## src/rtl/i2s_sdi_tx.sv

```systemverilog
`timescale 1ns/1ps
// I2S slave transmitter: shifts queued stereo PCM pairs out on sdi, MSB first, timed by
// the master's sck/ws, with a small valid/ready pair FIFO in front of the shifter.
module i2s_sdi_tx #(
    parameter int DW      = 24,
    parameter int SLOT_W  = 32,
    parameter int FIFO_AW = 2
) (
    input  logic             CLK,
    input  logic             RST,
    input  logic             en,
    input  logic             sck,
    input  logic             ws,
    output logic             sdi,
    input  logic             s_valid,
    output logic             s_ready,
    input  logic [DW-1:0]    s_left,
    input  logic [DW-1:0]    s_right,
    output logic [FIFO_AW:0] level,
    output logic             underrun
);
    localparam int DEPTH = 1 << FIFO_AW;
    localparam int CW    = $clog2(SLOT_W + 1);

    typedef enum logic [1:0] {IDLE, LEFT, RIGHT} state_e;

    // Push port: a pair is taken on every CLK edge where s_valid && s_ready are both high;
    // s_ready comes from registered occupancy only and never looks at s_valid.
    state_e              state_q, state_d;
    logic                sck_m_q, sck_m_d, sck_s_q, sck_s_d, sck_p_q, sck_p_d;
    logic                ws_m_q, ws_m_d, ws_s_q, ws_s_d;
    logic                wsl_q, wsl_d, start_q, start_d;
    logic [SLOT_W-1:0]   shreg_q, shreg_d;
    logic [DW-1:0]       r_hold_q, r_hold_d;
    logic [CW-1:0]       bit_cnt_q, bit_cnt_d;
    logic                underrun_q, underrun_d;
    logic [DW-1:0]       mem_l_q [DEPTH], mem_l_d [DEPTH];
    logic [DW-1:0]       mem_r_q [DEPTH], mem_r_d [DEPTH];
    logic [FIFO_AW-1:0]  wr_ptr_q, wr_ptr_d, rd_ptr_q, rd_ptr_d;
    logic [FIFO_AW:0]    count_q, count_d;
    logic                s_ready_q, s_ready_d;
    logic                sck_rise, sck_fall, load, fifo_empty, push, pop;

    always_comb begin
        sck_m_d  = sck;
        sck_s_d  = sck_m_q;
        sck_p_d  = sck_s_q;
        ws_m_d   = ws;
        ws_s_d   = ws_m_q;
        sck_rise = sck_s_q & ~sck_p_q;
        sck_fall = ~sck_s_q & sck_p_q;

        // ws is sampled on sck rise; a change arms the slot load for the next sck fall,
        // which gives the one-bit I2S delay between the ws edge and the MSB.
        wsl_d   = wsl_q;
        start_d = start_q;
        if (sck_rise) begin
            wsl_d = ws_s_q;
            if (ws_s_q != wsl_q) start_d = 1'b1;
        end
        load       = sck_fall & start_q;
        fifo_empty = (count_q == '0);
        push       = s_valid & s_ready_q;
        pop        = load & ~wsl_q & en & ~fifo_empty;

        state_d    = state_q;
        shreg_d    = shreg_q;
        r_hold_d   = r_hold_q;
        bit_cnt_d  = bit_cnt_q;
        underrun_d = 1'b0;
        if (load) begin
            start_d   = 1'b0;
            bit_cnt_d = '0;
            if (!wsl_q) begin
                state_d = LEFT;
                if (!fifo_empty) begin
                    shreg_d  = SLOT_W'(mem_l_q[rd_ptr_q]) << (SLOT_W - DW);
                    r_hold_d = mem_r_q[rd_ptr_q];
                end else begin
                    shreg_d    = '0;
                    r_hold_d   = '0;
                    underrun_d = en;
                end
            end else if (state_q != IDLE) begin
                state_d = RIGHT;
                shreg_d = SLOT_W'(r_hold_q) << (SLOT_W - DW);
            end
        end else if (sck_fall) begin
            if (bit_cnt_q < CW'(SLOT_W)) bit_cnt_d = bit_cnt_q + 1'b1;
            shreg_d = (bit_cnt_q < CW'(SLOT_W - 1)) ? (shreg_q << 1) : '0;
        end
        if (!en) begin
            state_d = IDLE;
            shreg_d = '0;
        end

        mem_l_d  = mem_l_q;
        mem_r_d  = mem_r_q;
        wr_ptr_d = wr_ptr_q;
        rd_ptr_d = rd_ptr_q;
        count_d  = count_q;
        if (push) begin
            mem_l_d[wr_ptr_q] = s_left;
            mem_r_d[wr_ptr_q] = s_right;
            wr_ptr_d          = wr_ptr_q + 1'b1;
        end
        if (pop) rd_ptr_d = rd_ptr_q + 1'b1;
        if (push && !pop) count_d = count_q + 1'b1;
        else if (pop && !push) count_d = count_q - 1'b1;
        s_ready_d = (count_d != (FIFO_AW + 1)'(DEPTH));
    end

    always_ff @(posedge CLK or posedge RST) begin
        if (RST) begin
            state_q    <= IDLE;
            sck_m_q    <= 1'b0;
            sck_s_q    <= 1'b0;
            sck_p_q    <= 1'b0;
            ws_m_q     <= 1'b0;
            ws_s_q     <= 1'b0;
            wsl_q      <= 1'b0;
            start_q    <= 1'b0;
            shreg_q    <= '0;
            r_hold_q   <= '0;
            bit_cnt_q  <= '0;
            underrun_q <= 1'b0;
            mem_l_q    <= '{default: '0};
            mem_r_q    <= '{default: '0};
            wr_ptr_q   <= '0;
            rd_ptr_q   <= '0;
            count_q    <= '0;
            s_ready_q  <= 1'b1;
        end else begin
            state_q    <= state_d;
            sck_m_q    <= sck_m_d;
            sck_s_q    <= sck_s_d;
            sck_p_q    <= sck_p_d;
            ws_m_q     <= ws_m_d;
            ws_s_q     <= ws_s_d;
            wsl_q      <= wsl_d;
            start_q    <= start_d;
            shreg_q    <= shreg_d;
            r_hold_q   <= r_hold_d;
            bit_cnt_q  <= bit_cnt_d;
            underrun_q <= underrun_d;
            mem_l_q    <= mem_l_d;
            mem_r_q    <= mem_r_d;
            wr_ptr_q   <= wr_ptr_d;
            rd_ptr_q   <= rd_ptr_d;
            count_q    <= count_d;
            s_ready_q  <= s_ready_d;
        end
    end

    assign sdi      = shreg_q[SLOT_W-1];
    assign s_ready  = s_ready_q;
    assign level    = count_q;
    assign underrun = underrun_q;

endmodule

```

## config.mk

```make
export PLATFORM = asap7
export DESIGN_NAME = i2s_sdi_tx
export DESIGN_NICKNAME = d
export VERILOG_FILES = /design/src/rtl/i2s_sdi_tx.sv
export SDC_FILE = /design/constraint.sdc
export NUM_CORES = 1
export LEC_CHECK = 0
export ABC_CLOCK_PERIOD_IN_PS = 930
export BUFFER_PORTS_ARGS = -buffer_cell BUFx3_ASAP7_75t_R
export CORE_MARGIN = 1
export CORE_UTILIZATION = 50
export CORNER = BC
export CTS_CLUSTER_DIAMETER = 25
export DETAILED_ROUTE_END_ITERATION = 16
export GPL_ROUTABILITY_DRIVEN = 0
export PLACE_DENSITY = 0.68
export SYNTH_ARGS = -nofsm -noshare
export SYNTH_HDL_FRONTEND = slang
export SYNTH_SLANG_ARGS = --single-unit
```

## constraint.sdc

```tcl
# times in ps, capacitances in fF
create_clock -name CLK -period 930 [get_ports CLK]
set_clock_uncertainty 5 [all_clocks]
set_input_delay 93 -clock CLK [delete_from_list [all_inputs] [get_ports CLK]]
set_output_delay 93 -clock CLK [all_outputs]
set_load 0.5 [all_outputs]
```

=== Yosys cells after proc, flatten, opt, wreduce, memory -nomap -nowiden ===
Index checks and enable logic that the tools add are counted.

* Output and inout bits: 6
* Bits in registers: 272

* Multiplexer cells: 33
* Reduce and logical (&&, ||, !) cells: 16
* Equal/unequal tests: 6
* Order comparisons: 5
* Add/sub/neg operators: 5
* Bitwise gates (word level): 13

{| class="wikitable"
|+ Operators with widths
! kind !! count
|-
| two-way mux 32 bit || 7
|-
| bitwise mux 96 bit || 2
|-
| two-way mux 24 bit || 6
|-
| binary-select mux 24 bit (select 2 bit) || 2
|-
| demux 24 bit (select 2 bit) || 1
|-
| two-way mux 6 bit || 3
|-
| AND reduction 2 bit || 5
|-
| nonzero test 2 bit || 5
|-
| two-way mux 2 bit || 4
|-
| AND 1 bit || 7
|-
| adder 6 x 1 -> 6 bit (second input constant) || 1
|-
| >= comparator 3 bit (second input constant) || 2
|-
| less-than comparator 6 x 5 -> 1 bit (second input constant) || 1
|-
| less-than comparator 6 bit (second input constant) || 1
|-
| two-way mux 1 bit || 6
|-
| two-way mux 3 bit || 2
|-
| inverter 2 -> 3 bit || 2
|-
| adder 2 x 1 -> 2 bit (second input constant) || 2
|-
| inequality test 4 x 3 -> 1 bit (second input constant) || 1
|-
| inverter 1 bit || 4
|-
| adder 3 x 1 -> 3 bit (second input constant) || 1
|-
| logical AND 1 bit || 3
|-
| zero test 3 bit || 1
|-
| less-than comparator 3 x 1 -> 1 bit (second input constant) || 1
|-
| 7 further kinds || 8
|}

=== Longest topological paths before layout ===
Gate-level depths: netlist (run 1).

* Depth in word-level cells: 10
* Gate-level depth with buffers: 8
* Depth with buffers taken out: 5

=== Worst setup path after synthesis (run 1) ===
No wires, ideal clock.

* Path type: input to register
* From: input s_valid
* To: register mem_r_q[10] in the netlist's numbering
* Slack: 708.4 ps
* Arrival time: 202.0 ps
* Data required time: 910.4 ps
* Stages: 6
* Path buffers: 3
* Cell sequence: NAND2x1 OR3x1 BUFx2 BUFx3 BUFx3 OA21x2

* Word-level cells in the longest chain between the ends: 1

{| class="wikitable"
|+ Ends and longest elaborated chain
! what !! line !! text
|-
| from (decl) || 15 || <nowiki>input logic s_valid,</nowiki>
|-
| AND 1 bit || 63 || <nowiki>push = s_valid & s_ready_q;</nowiki>
|-
| to (signal assigned) || 147 || <nowiki>mem_r_q <= mem_r_d;</nowiki>
|-
| to (decl) || 38 || <nowiki>logic [DW-1:0] mem_r_q [DEPTH], mem_r_d [DEPTH];</nowiki>
|}

Every way passes these cells.
A chain may end at the register's enable or synchronous reset.

=== Worst setup path after layout (run 1) ===
* From: register wsl_q
* To: register r_hold_q[14]

* Word-level cells in the longest chain between the ends: 2

{| class="wikitable"
|+ Ends and longest elaborated chain
! what !! line !! text
|-
| from (decl) || 32 || <nowiki>logic wsl_q, wsl_d, start_q, start_d;</nowiki>
|-
| from (signal assigned) || 140 || <nowiki>wsl_q <= wsl_d;</nowiki>
|-
| inverter 1 bit (no source line) || -- ||
|-
| AND reduction 2 bit (no source line) || -- ||
|-
| to (signal assigned) || 143 || <nowiki>r_hold_q <= r_hold_d;</nowiki>
|-
| to (decl) || 34 || <nowiki>logic [DW-1:0] r_hold_q, r_hold_d;</nowiki>
|}

Every way passes these cells.

==> results of run 1 <==
==> worst paths after layout <==
kind | end | slack [ps] | cells after the start
hold reg to reg | ws_s_q | 25 | 1
setup reg to reg | r_hold_q[14] | 556 | 4
setup / recovery | r_hold_q[14] | 556 | 4
max in group asynchronous | mem_r_q[94] | 708 | 4
hold / removal | sck_m_q | 9 | 1
min in group asynchronous | mem_l_q[37] | 27 | 2
==> layout by cell type (no fill, tap or decap), drive strengths merged <==
master	instances
AO21	82
AND2	57
OR2	48
AO22	1
DFFASRHQN	264
AO32	25
AND4	5
OR4	3
AO211	1
OAI22	26
AOI22	1
OR5	1
AOI21	4
XNOR2	6
AO221	22
AND3	5
TIEHI	264
OAI21	25
XOR2	2
NAND2	244
OR3	6
BUF	119
NOR2	2
OA21	222
OA211	29
INV	93
==> through the flow <==
stage,utilization,total power [mW]
floorplan,-,1.684
global route,0.5639,2.184
global placement,0.5438,1.753
finish,0.5639,2.109
CTS,0.5639,2.115
detailed placement,0.5438,1.760
==> state kept, by name (all words and copies together), names as in the netlist, 2 cells and up <==
| register | cells |
|---|---|
| bit_cnt_q | 6 |
| state_q | 2 |
| wr_ptr_q | 2 |
| mem_r_q | 96 |
| shreg_q | 24 |
| mem_l_q | 96 |
| r_hold_q | 24 |
| level | 3 |
| rd_ptr_q | 2 |
==> worst max-delay path: stages, from the launching register on <==
cell and delay, ps:
DFFASRHQNx1_ASAP7_75t_R 57, INVx1_ASAP7_75t_R 62, AOI21x1_ASAP7_75t_R 73, NAND2x1_ASAP7_75t_R 129
OAI22x1_ASAP7_75t_R 16
==> power groups by stage <==
stage | combinational (mW) | sequential, mW | clock, mW
after floorplan | 0.863 | 0.821 | 0
after global placement | 0.931 | 0.823 | 0
after detailed placement | 0.937 | 0.823 | 0
after CTS | 0.941 | 0.815 | 0.359
after global routing | 0.984 | 0.826 | 0.374
final | 0.940 | 0.815 | 0.354
==> cell families after synthesis <==
logic type	after synthesis	synth area share
compound gates	438	0.2439
xor+xnor	8	0.006657
buf+inv	189	0.06082
flops	264	0.5192
other cells	1	0.0002269
simple gates	371	0.1691
==> layer usage <==
layer,part of all wire,up-vias
M1,-,4533
M2,0.41,7156
M3,0.48,620
M4,0.085,79
M5,0.022,0
M6,0,0
M7,0,-
==> area by class of cell <==
| class | instances | share of cell area |
|---|---|---|
| Tap cell | 144 | 0.01954 |
| Tie cell | 264 | 0.05374 |
| Timing Repair Buffer | 70 | 0.02931 |
| Multi-Input combinational cell | 817 | 0.3768 |
| Sequential cell | 264 | 0.4657 |
| Inverter | 93 | 0.01927 |
| Clock buffer | 49 | 0.03562 |
==> results by group, run 1 <==
Outcome
  – Result of the run: finished, final reports clean

Critical path
  – Data required time at the worst endpoint: 986 ps
  – Crit path launch type: flop
  – Arrival time at the worst endpoint: 431 ps
  – Startpoint of the worst-slack reg-to-reg timing path: wsl_q
  – Worst Path Max Fanout: 27
  – Critical path startpoint: wsl_q
  – Critical path endpoint category: flop
  – Critical path class: reg -> reg

STA
  – Finish-stage setup viols: 0
  – Achievable clock frequency: between 2000 and 3000 MHz
  – Final Max Tran Viols: 0
  – Worst-Margin Slew: 257.4 ps
  – Worst hold margin: 9.410 ps
  – Final hold vios: 0
  – Final critical-path share of the clock period: 0.4024
  – Unrepaired setup endpoints after global routing: no
  – Tightest slew margin relative to the limit: 0.1957
  – Final min period: 374.2 ps
  – Sum Neg Setup Slack: 0 ps
  – Worst Slack Setup Final: 555.8 ps

Detailed routing
  – M3 Wirelength: 1.767 mm
  – Count of routing violations after the opening detailed-route iteration: 296
  – Post-route ant nets: 0
  – Post-detailed-route DRC marker count: 0
  – M4 wire length: 311 microns
  – Wire length reported by the detailed router: 3.658 mm
  – Avg WL per Cell: 2.150 microns
  – Vias: 12,390
  – Routed length on M2: 1.501 mm
  – Drt first pass iters: 4
  – Post-DR vias/cell: 7.283

Logic synthesis
  – Combined area of all synthesized cells: 192.7 sq um
  – Most numerous cell in the Yosys netlist: DFFASRHQNx1_ASAP7_75t_R
  – Flip-flop and latch count after synthesis: 264
  – Share of synthesized flip-flops with an asynchronous set or reset: 1.000
  – Syn Area/Cell: 0.1517 sq um
  – Count of synthesis-stage warnings from yosys: 1
  – Cell taking the most area after synthesis: DFFASRHQNx1_ASAP7_75t_R
  – Fraction of post-synthesis cell area in the top cell type by area: 0.5192
  – Register area share after synthesis: 0.5192
  – Most common flop cell mapped by yosys: DFFASRHQNx1_ASAP7_75t_R
  – Top cells by area in the synthesized netlist: DFFASRHQNx1_ASAP7_75t_R (52%), OA21x2_ASAP7_75t_R (12%), NAND2x1_ASAP7_75t_R (11%)
  – Number of cells produced by synthesis: 1,271
  – Leading cell types by count after synthesis: DFFASRHQNx1_ASAP7_75t_R (264), NAND2x1_ASAP7_75t_R (244), OA21x2_ASAP7_75t_R (222), INVx1_ASAP7_75t_R (91), AO21x1_ASAP7_75t_R (82)
  – Distinct cell type count after synthesis: 30

Cells and area
  – Area of combinational cells with multiple inputs: 80.96 sq um
  – Area of all placed cells without fillers: 214.9 sq um
  – Area growth from synthesis to layout: 11.48%
  – Fill cell instance count of the final layout: 2,003
  – Non-filler cells in the finished layout: 1,701
  – Combined flip-flop and latch cell area: 100.1 sq um
  – Number of antenna diodes: 0
  – Net total in the final layout: 1,595
  – Share of cells above drive strength 1: 0.3154

Power
  – Comb pwr share: 0.446
  – Worst IR drop on VDD: 3049 uV
  – Power per unit of standard cell area: 9816 nW/um^2
  – Sw Share: 0.3343
  – Net switching power of the design: 0.7050 mW
  – Clock network fraction of design power: 0.168
  – Internal cell power: 1.404 mW
  – Leakage power summed over all cells: 103.2 nW
  – Relative contribution of sequential cells to total power: 0.387

Clocking
  – TritonCTS sink count: 264
  – Clock root buffer master: BUFx4_ASAP7_75t_R
  – Buffers inserted during post-CTS setup optimization: 0
  – Resized cells post-CTS: 0
  – Hold-fix buffer count after cts: 0
  – Clock insertion delay at the later pin of the skew report: 78 ps
  – Clock-pin slew reported for the worst setup and hold paths after clock tree synthesis: roughly 12 ps
  – Clock buffer depth: 3
  – Number of CTS-inserted buffers: 31
  – CTS H-tree depth: 1
  – TritonCTS clock tree: built

Global route
  – M2 layer usage reported by global route: 0.2482
  – Pin count of the biggest net entering global routing: 127
  – Wire length of the first global-routing pass: 5.845 mm
  – M4 routing resource usage after global routing: 0.01681
  – Global routing usage on M3: 0.1886
  – Number of global-route vias before repair: approximately 11,000
  – Highest-utilization routing layer at the global route stage: M2
  – Overflow left after global routing: 0
  – Overall fraction of global-route tracks in use: 0.09582

Place
  – Post-placement cell area: 207.2 sq um
  – Port buffer count: 59
  – HPWL reported at the end of detailed placement: 2.164 mm
  – Post-place setup slack: ~570 ps
  – Post-Place Cells: 1,652

Worst hold path
  – Hold WC Path Type: in -> reg
  – Hold wc startpoint: sck

Floorplan
  – Horiz. Die Dim: approximately 22 microns
  – Die extent in y: 21.63 microns
  – Area of the die: 468.0 sq um
  – Initial Util: 0.5058
  – Count of boundary I/O pins: 60
  – Count of standard-cell rows: 72
  – Core ar.: 381.1 sq um

Flow run
  – Number of violations of the max-capacitance limit: 0
Note: power is estimated with default switching activity, not from simulation.
==> inputs of run 2 (changes only) <==
--- a/config.mk
+++ b/config.mk
@@ -5,7 +5,8 @@
 export SDC_FILE = /design/constraint.sdc
 export NUM_CORES = 1
 export LEC_CHECK = 0
-export ABC_CLOCK_PERIOD_IN_PS = 930
+export ABC_AREA = 1
+export ABC_CLOCK_PERIOD_IN_PS = 350
 export BUFFER_PORTS_ARGS = -buffer_cell BUFx3_ASAP7_75t_R
 export CORE_MARGIN = 1
 export CORE_UTILIZATION = 50
==> constraint.sdc (replaced) <==
# times in ps, capacitances in fF
create_clock -name CLK -period 350 [get_ports CLK]
set_clock_uncertainty 5 [all_clocks]
set_input_delay 35 -clock CLK [delete_from_list [all_inputs] [get_ports CLK]]
set_output_delay 35 -clock CLK [all_outputs]
set_load 0.5 [all_outputs]
==> run 2 against run 1 <==
Sequential share of layout area shrank 3.8 points. Sequential cell count is the same. Area after synthesis grew 0.20%. Global-route usage grew 0.99 points. Final cell count grew 14%. Via count grew 10%. Total power grew to 2.8 times the previous value. Cell area grew 9.0%. Die area grew 0.19%. Fmax grew 37%. Critical path depth grew 5. Hold slack lost 4.7 ps. Critical endpoint is now mem_r_q[70]. Highest routed layer unchanged.
==> results by group, run 2 <==
Clocking
  – TritonCTS sink count: 264 (unchanged)
  – Clock insertion delay at the later pin of the skew report: 78 ps (about the same)
  – CTS H-tree depth: 1 (unchanged)
  – Clock buffer depth: 3 (unchanged)
  – Number of CTS-inserted buffers: 31 (unchanged)
  – Clock root buffer master: BUFx4_ASAP7_75t_R (unchanged)
  – TritonCTS clock tree: built (unchanged)
  – Clock-pin slew reported for the worst setup and hold paths after clock tree synthesis: 12 ps (about the same)
  – Resized cells post-CTS: 0 (unchanged)

Detailed routing
  – Drt first pass iters: 4 (unchanged)
  – Post-route ant nets: 0 (unchanged)
  – DR top layer: M5 (unchanged)
  – Wire length reported by the detailed router: 3.998 mm (was 3.658 mm)
  – M3 Wirelength: 1.994 mm (was 1.767 mm)
  – M4 wire length: 374 microns (was 311 microns)
  – Vias: 13,620 (was 12,390)
  – Post-detailed-route DRC marker count: 0 (unchanged)
  – Post-DR vias/cell: 7.041 (was 7.283)
  – Avg WL per Cell: 2.066 microns (was 2.150 microns)
  – Count of routing violations after the opening detailed-route iteration: 257 (was 296)
  – Routed length on M2: 1.550 mm (was 1.501 mm)

Critical path
  – Cells along the critical path: INVx3 -> NAND2x2 -> INVx3 -> NAND2x1 -> OR2x2 -> BUFx6f -> NAND2x1 -> OA21x2 -> BUFx2 (was INVx1 -> AOI21x1 -> NAND2x1 -> OAI22x1)
  – Arrival time at the worst endpoint: 330 ps (was 431 ps)
  – Number of cell instances on the worst register-to-register path: 9 (was 4)
  – Critical path endpoint category: flop (unchanged)
  – Critical Path Max Stage Delay: 55 ps (was 129 ps)
  – Worst Path Max Fanout: 30 (was 27)
  – Critical path class: reg -> reg (unchanged)
  – CP Depth: 9 (was 4)
  – Kind of cell adding the most delay to the critical path: simple AND/OR/NAND/NOR gates (unchanged)
  – Crit path launch type: flop (unchanged)
  – Worst path bufs/invs: 4 (was 1)
  – Data required time at the worst endpoint: 406 ps (was 986 ps)
  – Crit-path slowest cell: OR2x2_ASAP7_75t_R (was NAND2x1_ASAP7_75t_R)

Logic synthesis
  – Flip-flop and latch count after synthesis: 264 (unchanged)
  – Top cells by area in the synthesized netlist: DFFASRHQNx1_ASAP7_75t_R (52%), NAND2x1_ASAP7_75t_R (11%), OA21x2_ASAP7_75t_R (11%) (was DFFASRHQNx1_ASAP7_75t_R (52%), OA21x2_ASAP7_75t_R (12%), NAND2x1_ASAP7_75t_R (11%))
  – Register area share after synthesis: 0.5182 (was 0.5192)
  – Combined area of all synthesized cells: 193.1 sq um (was 192.7 sq um)
  – Leading cell types by count after synthesis: DFFASRHQNx1_ASAP7_75t_R (264), NAND2x1_ASAP7_75t_R (244), AO21x1_ASAP7_75t_R (228), OA21x2_ASAP7_75t_R (209), OAI21x1_ASAP7_75t_R (74) (was DFFASRHQNx1_ASAP7_75t_R (264), NAND2x1_ASAP7_75t_R (244), OA21x2_ASAP7_75t_R (222), INVx1_ASAP7_75t_R (91), AO21x1_ASAP7_75t_R (82))
  – Distinct cell type count after synthesis: 34 (was 30)
  – Fraction of post-synthesis cell area in the top cell type by area: 0.5182 (was 0.5192)
  – Most numerous cell in the Yosys netlist: DFFASRHQNx1_ASAP7_75t_R (unchanged)
  – Number of cells produced by synthesis: 1,268 (was 1,271)
  – Most common flop cell mapped by yosys: DFFASRHQNx1_ASAP7_75t_R (unchanged)
  – Syn Area/Cell: 0.1523 sq um (was 0.1517 sq um)
  – Cell taking the most area after synthesis: DFFASRHQNx1_ASAP7_75t_R (unchanged)
  – Share of synthesized flip-flops with an asynchronous set or reset: 1.000 (unchanged)
  – Count of synthesis-stage warnings from yosys: 1 (unchanged)

Cells and area
  – Area of all placed cells without fillers: 234.2 sq um (was 214.9 sq um)
  – Number of antenna diodes: 0 (unchanged)
  – Post-layout utilization of the core: 0.6147 (was 0.5639)
  – Combined flip-flop and latch cell area: 100.1 sq um (unchanged)
  – Most frequent cells in the layout: DFFASRHQNx1_ASAP7_75t_R (264), TIEHIx1_ASAP7_75t_R (264), NAND2x1_ASAP7_75t_R (244), AO21x1_ASAP7_75t_R (228), BUFx2_ASAP7_75t_R (219) (was DFFASRHQNx1_ASAP7_75t_R (264), TIEHIx1_ASAP7_75t_R (264), NAND2x1_ASAP7_75t_R (244), OA21x2_ASAP7_75t_R (222), INVx1_ASAP7_75t_R (90))
  – Area of combinational cells with multiple inputs: 82.48 sq um (was 80.96 sq um)
  – Net total in the final layout: 1,826 (was 1,595)
  – Non-filler cells in the finished layout: 1,935 (was 1,701)
  – Share of cells above drive strength 1: 0.3345 (was 0.3154)
  – Fill cell instance count of the final layout: 2,021 (was 2,003)
  – Area growth from synthesis to layout: 21.28% (was 11.48%)
  – Largest registers: mem_l_q: 96 flops, mem_r_q: 96 flops (unchanged)

STA
  – Final hold vios: 0 (unchanged)
  – Final Max Tran Viols: 0 (unchanged)
  – Unrepaired setup endpoints after global routing: no (unchanged)
  – Worst Slack Setup Final: 76.28 ps (was 555.8 ps)
  – Sum Neg Setup Slack: 0 ps (unchanged)
  – Achievable clock frequency: 3653 MHz (was 2672 MHz)
  – Tightest slew margin relative to the limit: 0.2997 (was 0.1957)
  – Final critical-path share of the clock period: 0.7821 (was 0.4024)
  – Worst-Margin Slew: 224.1 ps (was 257.4 ps)
  – Final min period: 273.7 ps (was 374.2 ps)
  – Finish-stage setup viols: 0 (unchanged)

Power
  – Relative contribution of sequential cells to total power: 0.378 (was 0.387)
  – Internal cell power: 3.840 mW (was 1.404 mW)
  – Comb pwr share: 0.444 (was 0.446)
  – Clock network fraction of design power: 0.178 (was 0.168)
  – Sw Share: 0.3413 (was 0.3343)
  – Worst IR drop on VDD: 7891 uV (was 3049 uV)
  – Leakage power summed over all cells: 114.7 nW (was 103.2 nW)
  – Net switching power of the design: 1.990 mW (was 0.7050 mW)
  – Power per unit of standard cell area: 24,890 nW/um^2 (was 9816 nW/um^2)

Outcome
  – Result of the run: finished, final reports clean (unchanged)

Place
  – Post-Place Cells: 1,670 (was 1,652)
  – Post-place setup slack: 94.40 ps (was 567.1 ps)
  – Port buffer count: 59 (unchanged)
  – Post-placement cell area: 210.1 sq um (was 207.2 sq um)
  – HPWL reported at the end of detailed placement: 2.469 mm (was 2.164 mm)

Global route
  – Overflow left after global routing: 0 (unchanged)
  – Number of global-route vias before repair: 12,460 (was 11,120)
  – Overall fraction of global-route tracks in use: 0.1057 (was 0.09582)
  – Wire length of the first global-routing pass: 6.429 mm (was 5.845 mm)
  – Pin count of the biggest net entering global routing: 96 (was 127)

Floorplan
  – Count of boundary I/O pins: 60 (unchanged)
  – Area of the die: 468.9 sq um (was 468.0 sq um)
  – Count of standard-cell rows: 72 (unchanged)
  – Initial Util: 0.5068 (was 0.5058)
  – Core ar.: 381.1 sq um (unchanged)
  – Horiz. Die Dim: 21.65 microns (was 21.63 microns)
  – Die extent in y: 21.65 microns (was 21.63 microns)

Worst hold path
  – Worst hold stages: 5 (was 1)
  – Hold WC Path Type: in -> reg (unchanged)

Flow run
  – Number of violations of the max-capacitance limit: 0 (unchanged)
==> run 2: cell families (layout without fill, tap and decap cells) <==
group                     count (synthesis)  after routing  share of synthesized area
AOI/OAI and AO/OA                       548            548                     0.2816
and+or+nand+nor                         295            295                     0.1411
xor gates and xnor gates                  5              5                   0.004152
DFF                                     264            264                     0.5182
other                                     1            264                  0.0002265
buffers and inverters                   155            415                    0.05473
==> run 2: final cells by class <==
cell class              instances  share of cell area
tie cells                     264             0.04930
repair buffers                304              0.1048
flip-flops and latches        264              0.4272
clock inverters                 2           0.0006847
well taps                     144             0.01793
clock buffers                  50             0.03604
multi-input cells             848              0.3521
inverters                      59             0.01195
==> run 2: repair_timing <==
action,CTS,global route
endpoints found under the hold margin,291,9
hold buffers,210,3
setup buffers,0,0
==> run 2: per-layer routing <==
| metal | vias to the layer above | GRT usage |
|---|---|---|
| M1 | 4984 | - |
| M2 | 7763 | 0.2664 |
| M3 | 797 | 0.2155 |
| M4 | 80 | 0.01849 |
| M5 | 0 | 0.01757 |
| M6 | 0 | 0 |
| M7 | - | 0 |
==> run 2: worst reg2reg max path, stage delays in order, from the launching register on <==
cell and delay, ps:
DFFASRHQNx1_ASAP7_75t_R 45, INVx3_ASAP7_75t_R 10, NAND2x2_ASAP7_75t_R 15, INVx3_ASAP7_75t_R 14
NAND2x1_ASAP7_75t_R 12, OR2x2_ASAP7_75t_R 55, BUFx6f_ASAP7_75t_R 50, NAND2x1_ASAP7_75t_R 22
OA21x2_ASAP7_75t_R 17, BUFx2_ASAP7_75t_R 12
==> run 2: power by group through the flow <==
stage	clock [mW]	sequential [mW]	combinational [mW]
2_1_floorplan	0	2.17	2.20
3_3_place_gp	0	2.22	2.39
3_5_place_dp	0	2.22	2.41
4_1_cts	1.05	2.20	2.58
5_1_grt	1.09	2.23	2.71
6_report	1.04	2.20	2.59
==> run 2: final timing paths <==
path	startpoint	slack, ps	endpoint
max in group asynchronous	RST	222	mem_l_q[54]
hold / removal	s_left[1]	5	mem_l_q[49]
setup reg to reg	s_ready	76	mem_r_q[70]
setup / recovery	s_ready	76	mem_r_q[70]
hold reg to reg	ws_m_q	27	ws_s_q
min in group asynchronous	RST	11	ws_m_q
==> run 2: metrics by stage <==
step,hold WS (ps),power (mW)
2_1_floorplan,20.03,4.371
3_3_place_gp,26.70,4.613
3_5_place_dp,26.21,4.631
4_1_cts,0.6373,5.828
5_1_grt,0.2102,6.021
6_report,4.714,5.830
==> inputs of run 3 (changes only) <==
--- a/config.mk
+++ b/config.mk
@@ -6,7 +6,7 @@
 export NUM_CORES = 1
 export LEC_CHECK = 0
 export ABC_AREA = 1
-export ABC_CLOCK_PERIOD_IN_PS = 350
+export ABC_CLOCK_PERIOD_IN_PS = 245
 export BUFFER_PORTS_ARGS = -buffer_cell BUFx3_ASAP7_75t_R
 export CORE_MARGIN = 1
 export CORE_UTILIZATION = 50
@@ -14,7 +14,7 @@
 export CTS_CLUSTER_DIAMETER = 25
 export DETAILED_ROUTE_END_ITERATION = 16
 export GPL_ROUTABILITY_DRIVEN = 0
-export PLACE_DENSITY = 0.68
+export PLACE_DENSITY = 0.7
 export SYNTH_ARGS = -nofsm -noshare
 export SYNTH_HDL_FRONTEND = slang
 export SYNTH_SLANG_ARGS = --single-unit
==> constraint.sdc (replaced) <==
# times in ps, capacitances in fF
create_clock -name CLK -period 245 [get_ports CLK]
set_clock_uncertainty 5 [all_clocks]
set_input_delay 24.5 -clock CLK [delete_from_list [all_inputs] [get_ports CLK]]
set_output_delay 24.5 -clock CLK [all_outputs]
set_load 0.5 [all_outputs]
==> run 3 against run 2 <==
Combinational power is 44% higher. Final cell count up 3.8%. Global-route usage is 0.39 points higher. Via count is 2.9% higher. Non-clock buffer count grew 68. Setup slack got worse by 64 ps. Cell area is 2.3% higher. Register-to-register slack worse by 64 ps. Count of clock-buffer cells in the layout rose by 5. Sequential power up 44%. Fmax grew 18%. Largest cell class unchanged.
==> results by group, run 3 (synthesis results as in run 2) <==
Outcome
  – Result of the run: finished, final reports clean (unchanged)

Clocking
  – Clock insertion delay at the later pin of the skew report: 78 ps (about the same)
  – TritonCTS sink count: 264 (unchanged)
  – Clock root buffer master: BUFx4_ASAP7_75t_R (unchanged)
  – CTS H-tree depth: 1 (unchanged)
  – TritonCTS clock tree: built (unchanged)
  – Buffers inserted during post-CTS setup optimization: 0 (unchanged)
  – Clock-pin slew reported for the worst setup and hold paths after clock tree synthesis: 12 ps (about the same)
  – Clock buffer depth: 3 (unchanged)
  – Number of CTS-inserted buffers: 31 (unchanged)

Cells and area
  – Number of antenna diodes: 0 (unchanged)
  – Fill cell instance count of the final layout: 1,979 (was 2,021)
  – Most common library cell in the layout ignoring fill and taps: BUFx2_ASAP7_75t_R
  – Post-layout utilization of the core: 0.6286 (was 0.6147)
  – Share of cells above drive strength 1: 0.3609 (was 0.3345)
  – Area of all placed cells without fillers: 239.5 sq um (was 234.2 sq um)
  – Net total in the final layout: 1,894 (was 1,826)
  – Most frequent cells in the layout: BUFx2_ASAP7_75t_R (280), DFFASRHQNx1_ASAP7_75t_R (264), TIEHIx1_ASAP7_75t_R (264), NAND2x1_ASAP7_75t_R (244), AO21x1_ASAP7_75t_R (228) (was DFFASRHQNx1_ASAP7_75t_R (264), TIEHIx1_ASAP7_75t_R (264), NAND2x1_ASAP7_75t_R (244), AO21x1_ASAP7_75t_R (228), BUFx2_ASAP7_75t_R (219))
  – Area of combinational cells with multiple inputs: 82.65 sq um (was 82.48 sq um)
  – Largest registers: mem_l_q: 96 flops, mem_r_q: 96 flops (unchanged)
  – Area growth from synthesis to layout: 24.02% (was 21.28%)
  – Combined flip-flop and latch cell area: 100.1 sq um (unchanged)

Floorplan
  – Area of the die: 468.9 sq um (unchanged)
  – Count of boundary I/O pins: 60 (unchanged)
  – Die extent in y: 21.65 microns (unchanged)
  – Count of standard-cell rows: 72 (unchanged)
  – Initial Util: 0.5068 (unchanged)
  – Horiz. Die Dim: 21.65 microns (unchanged)
  – Core ar.: 381.1 sq um (unchanged)

Detailed routing
  – DR top layer: M5 (unchanged)
  – Post-DR vias/cell: 6.978 (was 7.041)
  – M3 Wirelength: 2.083 mm (was 1.994 mm)
  – Count of routing violations after the opening detailed-route iteration: 348 (was 257)
  – Post-detailed-route DRC marker count: 0 (unchanged)
  – Avg WL per Cell: 2.067 microns (was 2.066 microns)
  – Post-route ant nets: 0 (unchanged)
  – Wire length reported by the detailed router: 4.152 mm (was 3.998 mm)
  – Vias: 14,020 (was 13,620)
  – Routed length on M2: 1.554 mm (was 1.550 mm)
  – M4 wire length: 422 microns (was 374 microns)
  – Drt first pass iters: 4 (unchanged)

Critical path
  – Critical Path Max Stage Delay: 45 ps (was 55 ps)
  – Critical path startpoint: s_ready (unchanged)
  – Critical R2R Capture: mem_l_q[54] (was mem_r_q[70])
  – Cells along the critical path: INVx3 -> NAND2x2 -> INVx3 -> NAND2x1 -> OR2x6 -> BUFx10 -> NAND2x1 -> OA21x2 -> BUFx2 (was INVx3 -> NAND2x2 -> INVx3 -> NAND2x1 -> OR2x2 -> BUFx6f -> NAND2x1 -> OA21x2 -> BUFx2)
  – Worst path bufs/invs: 4 (unchanged)
  – Startpoint of the worst-slack reg-to-reg timing path: s_ready (unchanged)
  – Kind of cell adding the most delay to the critical path: simple AND/OR/NAND/NOR gates (unchanged)
  – Critical path endpoint category: flop (unchanged)
  – CP Depth: 9 (unchanged)
  – Arrival time at the worst endpoint: 289 ps (was 330 ps)
  – Data required time at the worst endpoint: 301 ps (was 406 ps)
  – Crit path launch type: flop (unchanged)
  – Critical path class: reg -> reg (unchanged)
  – Number of cell instances on the worst register-to-register path: 9 (unchanged)
  – Worst Path Max Fanout: 34 (was 30)
  – Crit-path slowest cell: DFFASRHQNx1_ASAP7_75t_R (was OR2x2_ASAP7_75t_R)
  – Register-to-register setup slack: 12 ps (was 76 ps)

STA
  – Final min period: 232.9 ps (was 273.7 ps)
  – Tightest slew margin relative to the limit: 0.4444 (was 0.2997)
  – Final Max Tran Viols: 0 (unchanged)
  – Achievable clock frequency: 4293 MHz (was 3653 MHz)
  – Finish-stage setup viols: 0 (unchanged)
  – Final critical-path share of the clock period: 0.9508 (was 0.7821)
  – Unrepaired setup endpoints after global routing: no (unchanged)
  – Sum Neg Setup Slack: 0 ps (unchanged)
  – Worst Slack Setup Final: 12.06 ps (was 76.28 ps)
  – Worst-Margin Slew: 177.8 ps (was 224.1 ps)
  – Final hold vios: 0 (unchanged)

Power
  – Net switching power of the design: 2.868 mW (was 1.990 mW)
  – Total power of the final layout: 8.271 mW (was 5.830 mW)
  – Leakage power summed over all cells: 119.0 nW (was 114.7 nW)
  – Clock network fraction of design power: 0.166 (was 0.178)
  – Worst IR drop on VDD: 8960 uV (was 7891 uV)
  – Internal cell power: 5.403 mW (was 3.840 mW)
  – Sw Share: 0.3468 (was 0.3413)
  – Power per unit of standard cell area: 34,530 nW/um^2 (was 24,890 nW/um^2)
  – Relative contribution of sequential cells to total power: 0.382 (was 0.378)
  – Comb pwr share: 0.452 (was 0.444)

Place
  – Port buffer count: 59 (unchanged)
  – HPWL reported at the end of detailed placement: 2.592 mm (was 2.469 mm)
  – Post-place setup slack: 19.53 ps (was 94.40 ps)
  – Post-placement cell area: 212.0 sq um (was 210.1 sq um)

Global route
  – Wire length of the first global-routing pass: 6.674 mm (was 6.429 mm)
  – Number of global-route vias before repair: 12,940 (was 12,460)
  – Overflow left after global routing: 0 (unchanged)
  – Pin count of the biggest net entering global routing: 52 (was 96)
  – Overall fraction of global-route tracks in use: 0.1096 (was 0.1057)

Flow run
  – Number of violations of the max-capacitance limit: 0 (unchanged)

Worst hold path
  – Hold WC Path Type: in -> async (was in -> reg)
run 3: changes by cell type in the layout (fill, tap and decap cells not counted):
cell                before  now
BUFx10_ASAP7_75t_R       0    2
BUFx12_ASAP7_75t_R       9    2
BUFx2_ASAP7_75t_R      219  280
BUFx3_ASAP7_75t_R       73   85
BUFx6f_ASAP7_75t_R      18   22
BUFx8_ASAP7_75t_R       32   33
INVx3_ASAP7_75t_R        4    5
INVx4_ASAP7_75t_R        1    0
INVx5_ASAP7_75t_R        1    2
OR2x2_ASAP7_75t_R        3    1
OR2x6_ASAP7_75t_R        0    2
run 3: how the worst max path moves through the flow:
| stage | endpoint | slack, ps |
|---|---|---|
| after detailed placement | shreg_q[30] | 20 |
| after global placement | shreg_q[30] | 20 |
| after global routing | shreg_q[30] | 6 |
| after CTS | mem_l_q[54] | 11 |
| final | mem_l_q[54] | 12 |
| after floorplan | shreg_q[17] | 38 |
run 3: per-layer routing:
layer  vias up  track usage
M6           0            0
M5           0      0.01853
M7           -            0
M4          92      0.01790
M2        7918       0.2756
M3         882       0.2245
M1        5126            -
run 3: metrics by stage:
| step | hold slack [ps] | std cells |
|---|---|---|
| 2_1_floorplan | 9.528 | 1531 |
| 3_3_place_gp | 19.96 | 1688 |
| 3_5_place_dp | 19.87 | 1688 |
| 4_1_cts | 2.143 | 2009 |
| 5_1_grt | 0.5021 | 2009 |
| 6_report | 3.940 | 2009 |
run 3: cell type report:
type                            instances  share of cell area
Sequential cell                       264              0.4178
Multi-Input combinational cell        848              0.3451
Timing Repair Buffer                  372              0.1262
Tie cell                              264             0.04821
Clock buffer                           55             0.03250
Tap cell                              144             0.01753
Inverter                               59             0.01169
Clock inverter                          3            0.001035
run 3: power by group through the flow:
stage	Clock, mW	Sequential [mW]	Combinational, mW
after floorplan	0	3.10	3.14
after global placement	0	3.18	3.42
after detailed placement	0	3.19	3.44
after CTS	1.38	3.16	3.71
after global routing	1.44	3.20	3.90
final	1.37	3.16	3.74
run 3: timing repair:
| item | CTS | global route |
|---|---|---|
| hold buffers | 263 | 0 |
| endpoints found under the hold margin | 283 | 0 |
| setup endpoints to repair | 0 | 3 |
| resized for setup | 0 | 5 |
run 3: worst reg2reg max path: cells and delay by family, from the launching register on:
kind	cells	stage delay, ps
compound gates	1	17
buf+inv	4	66
flops	1	45
simple gates	4	84
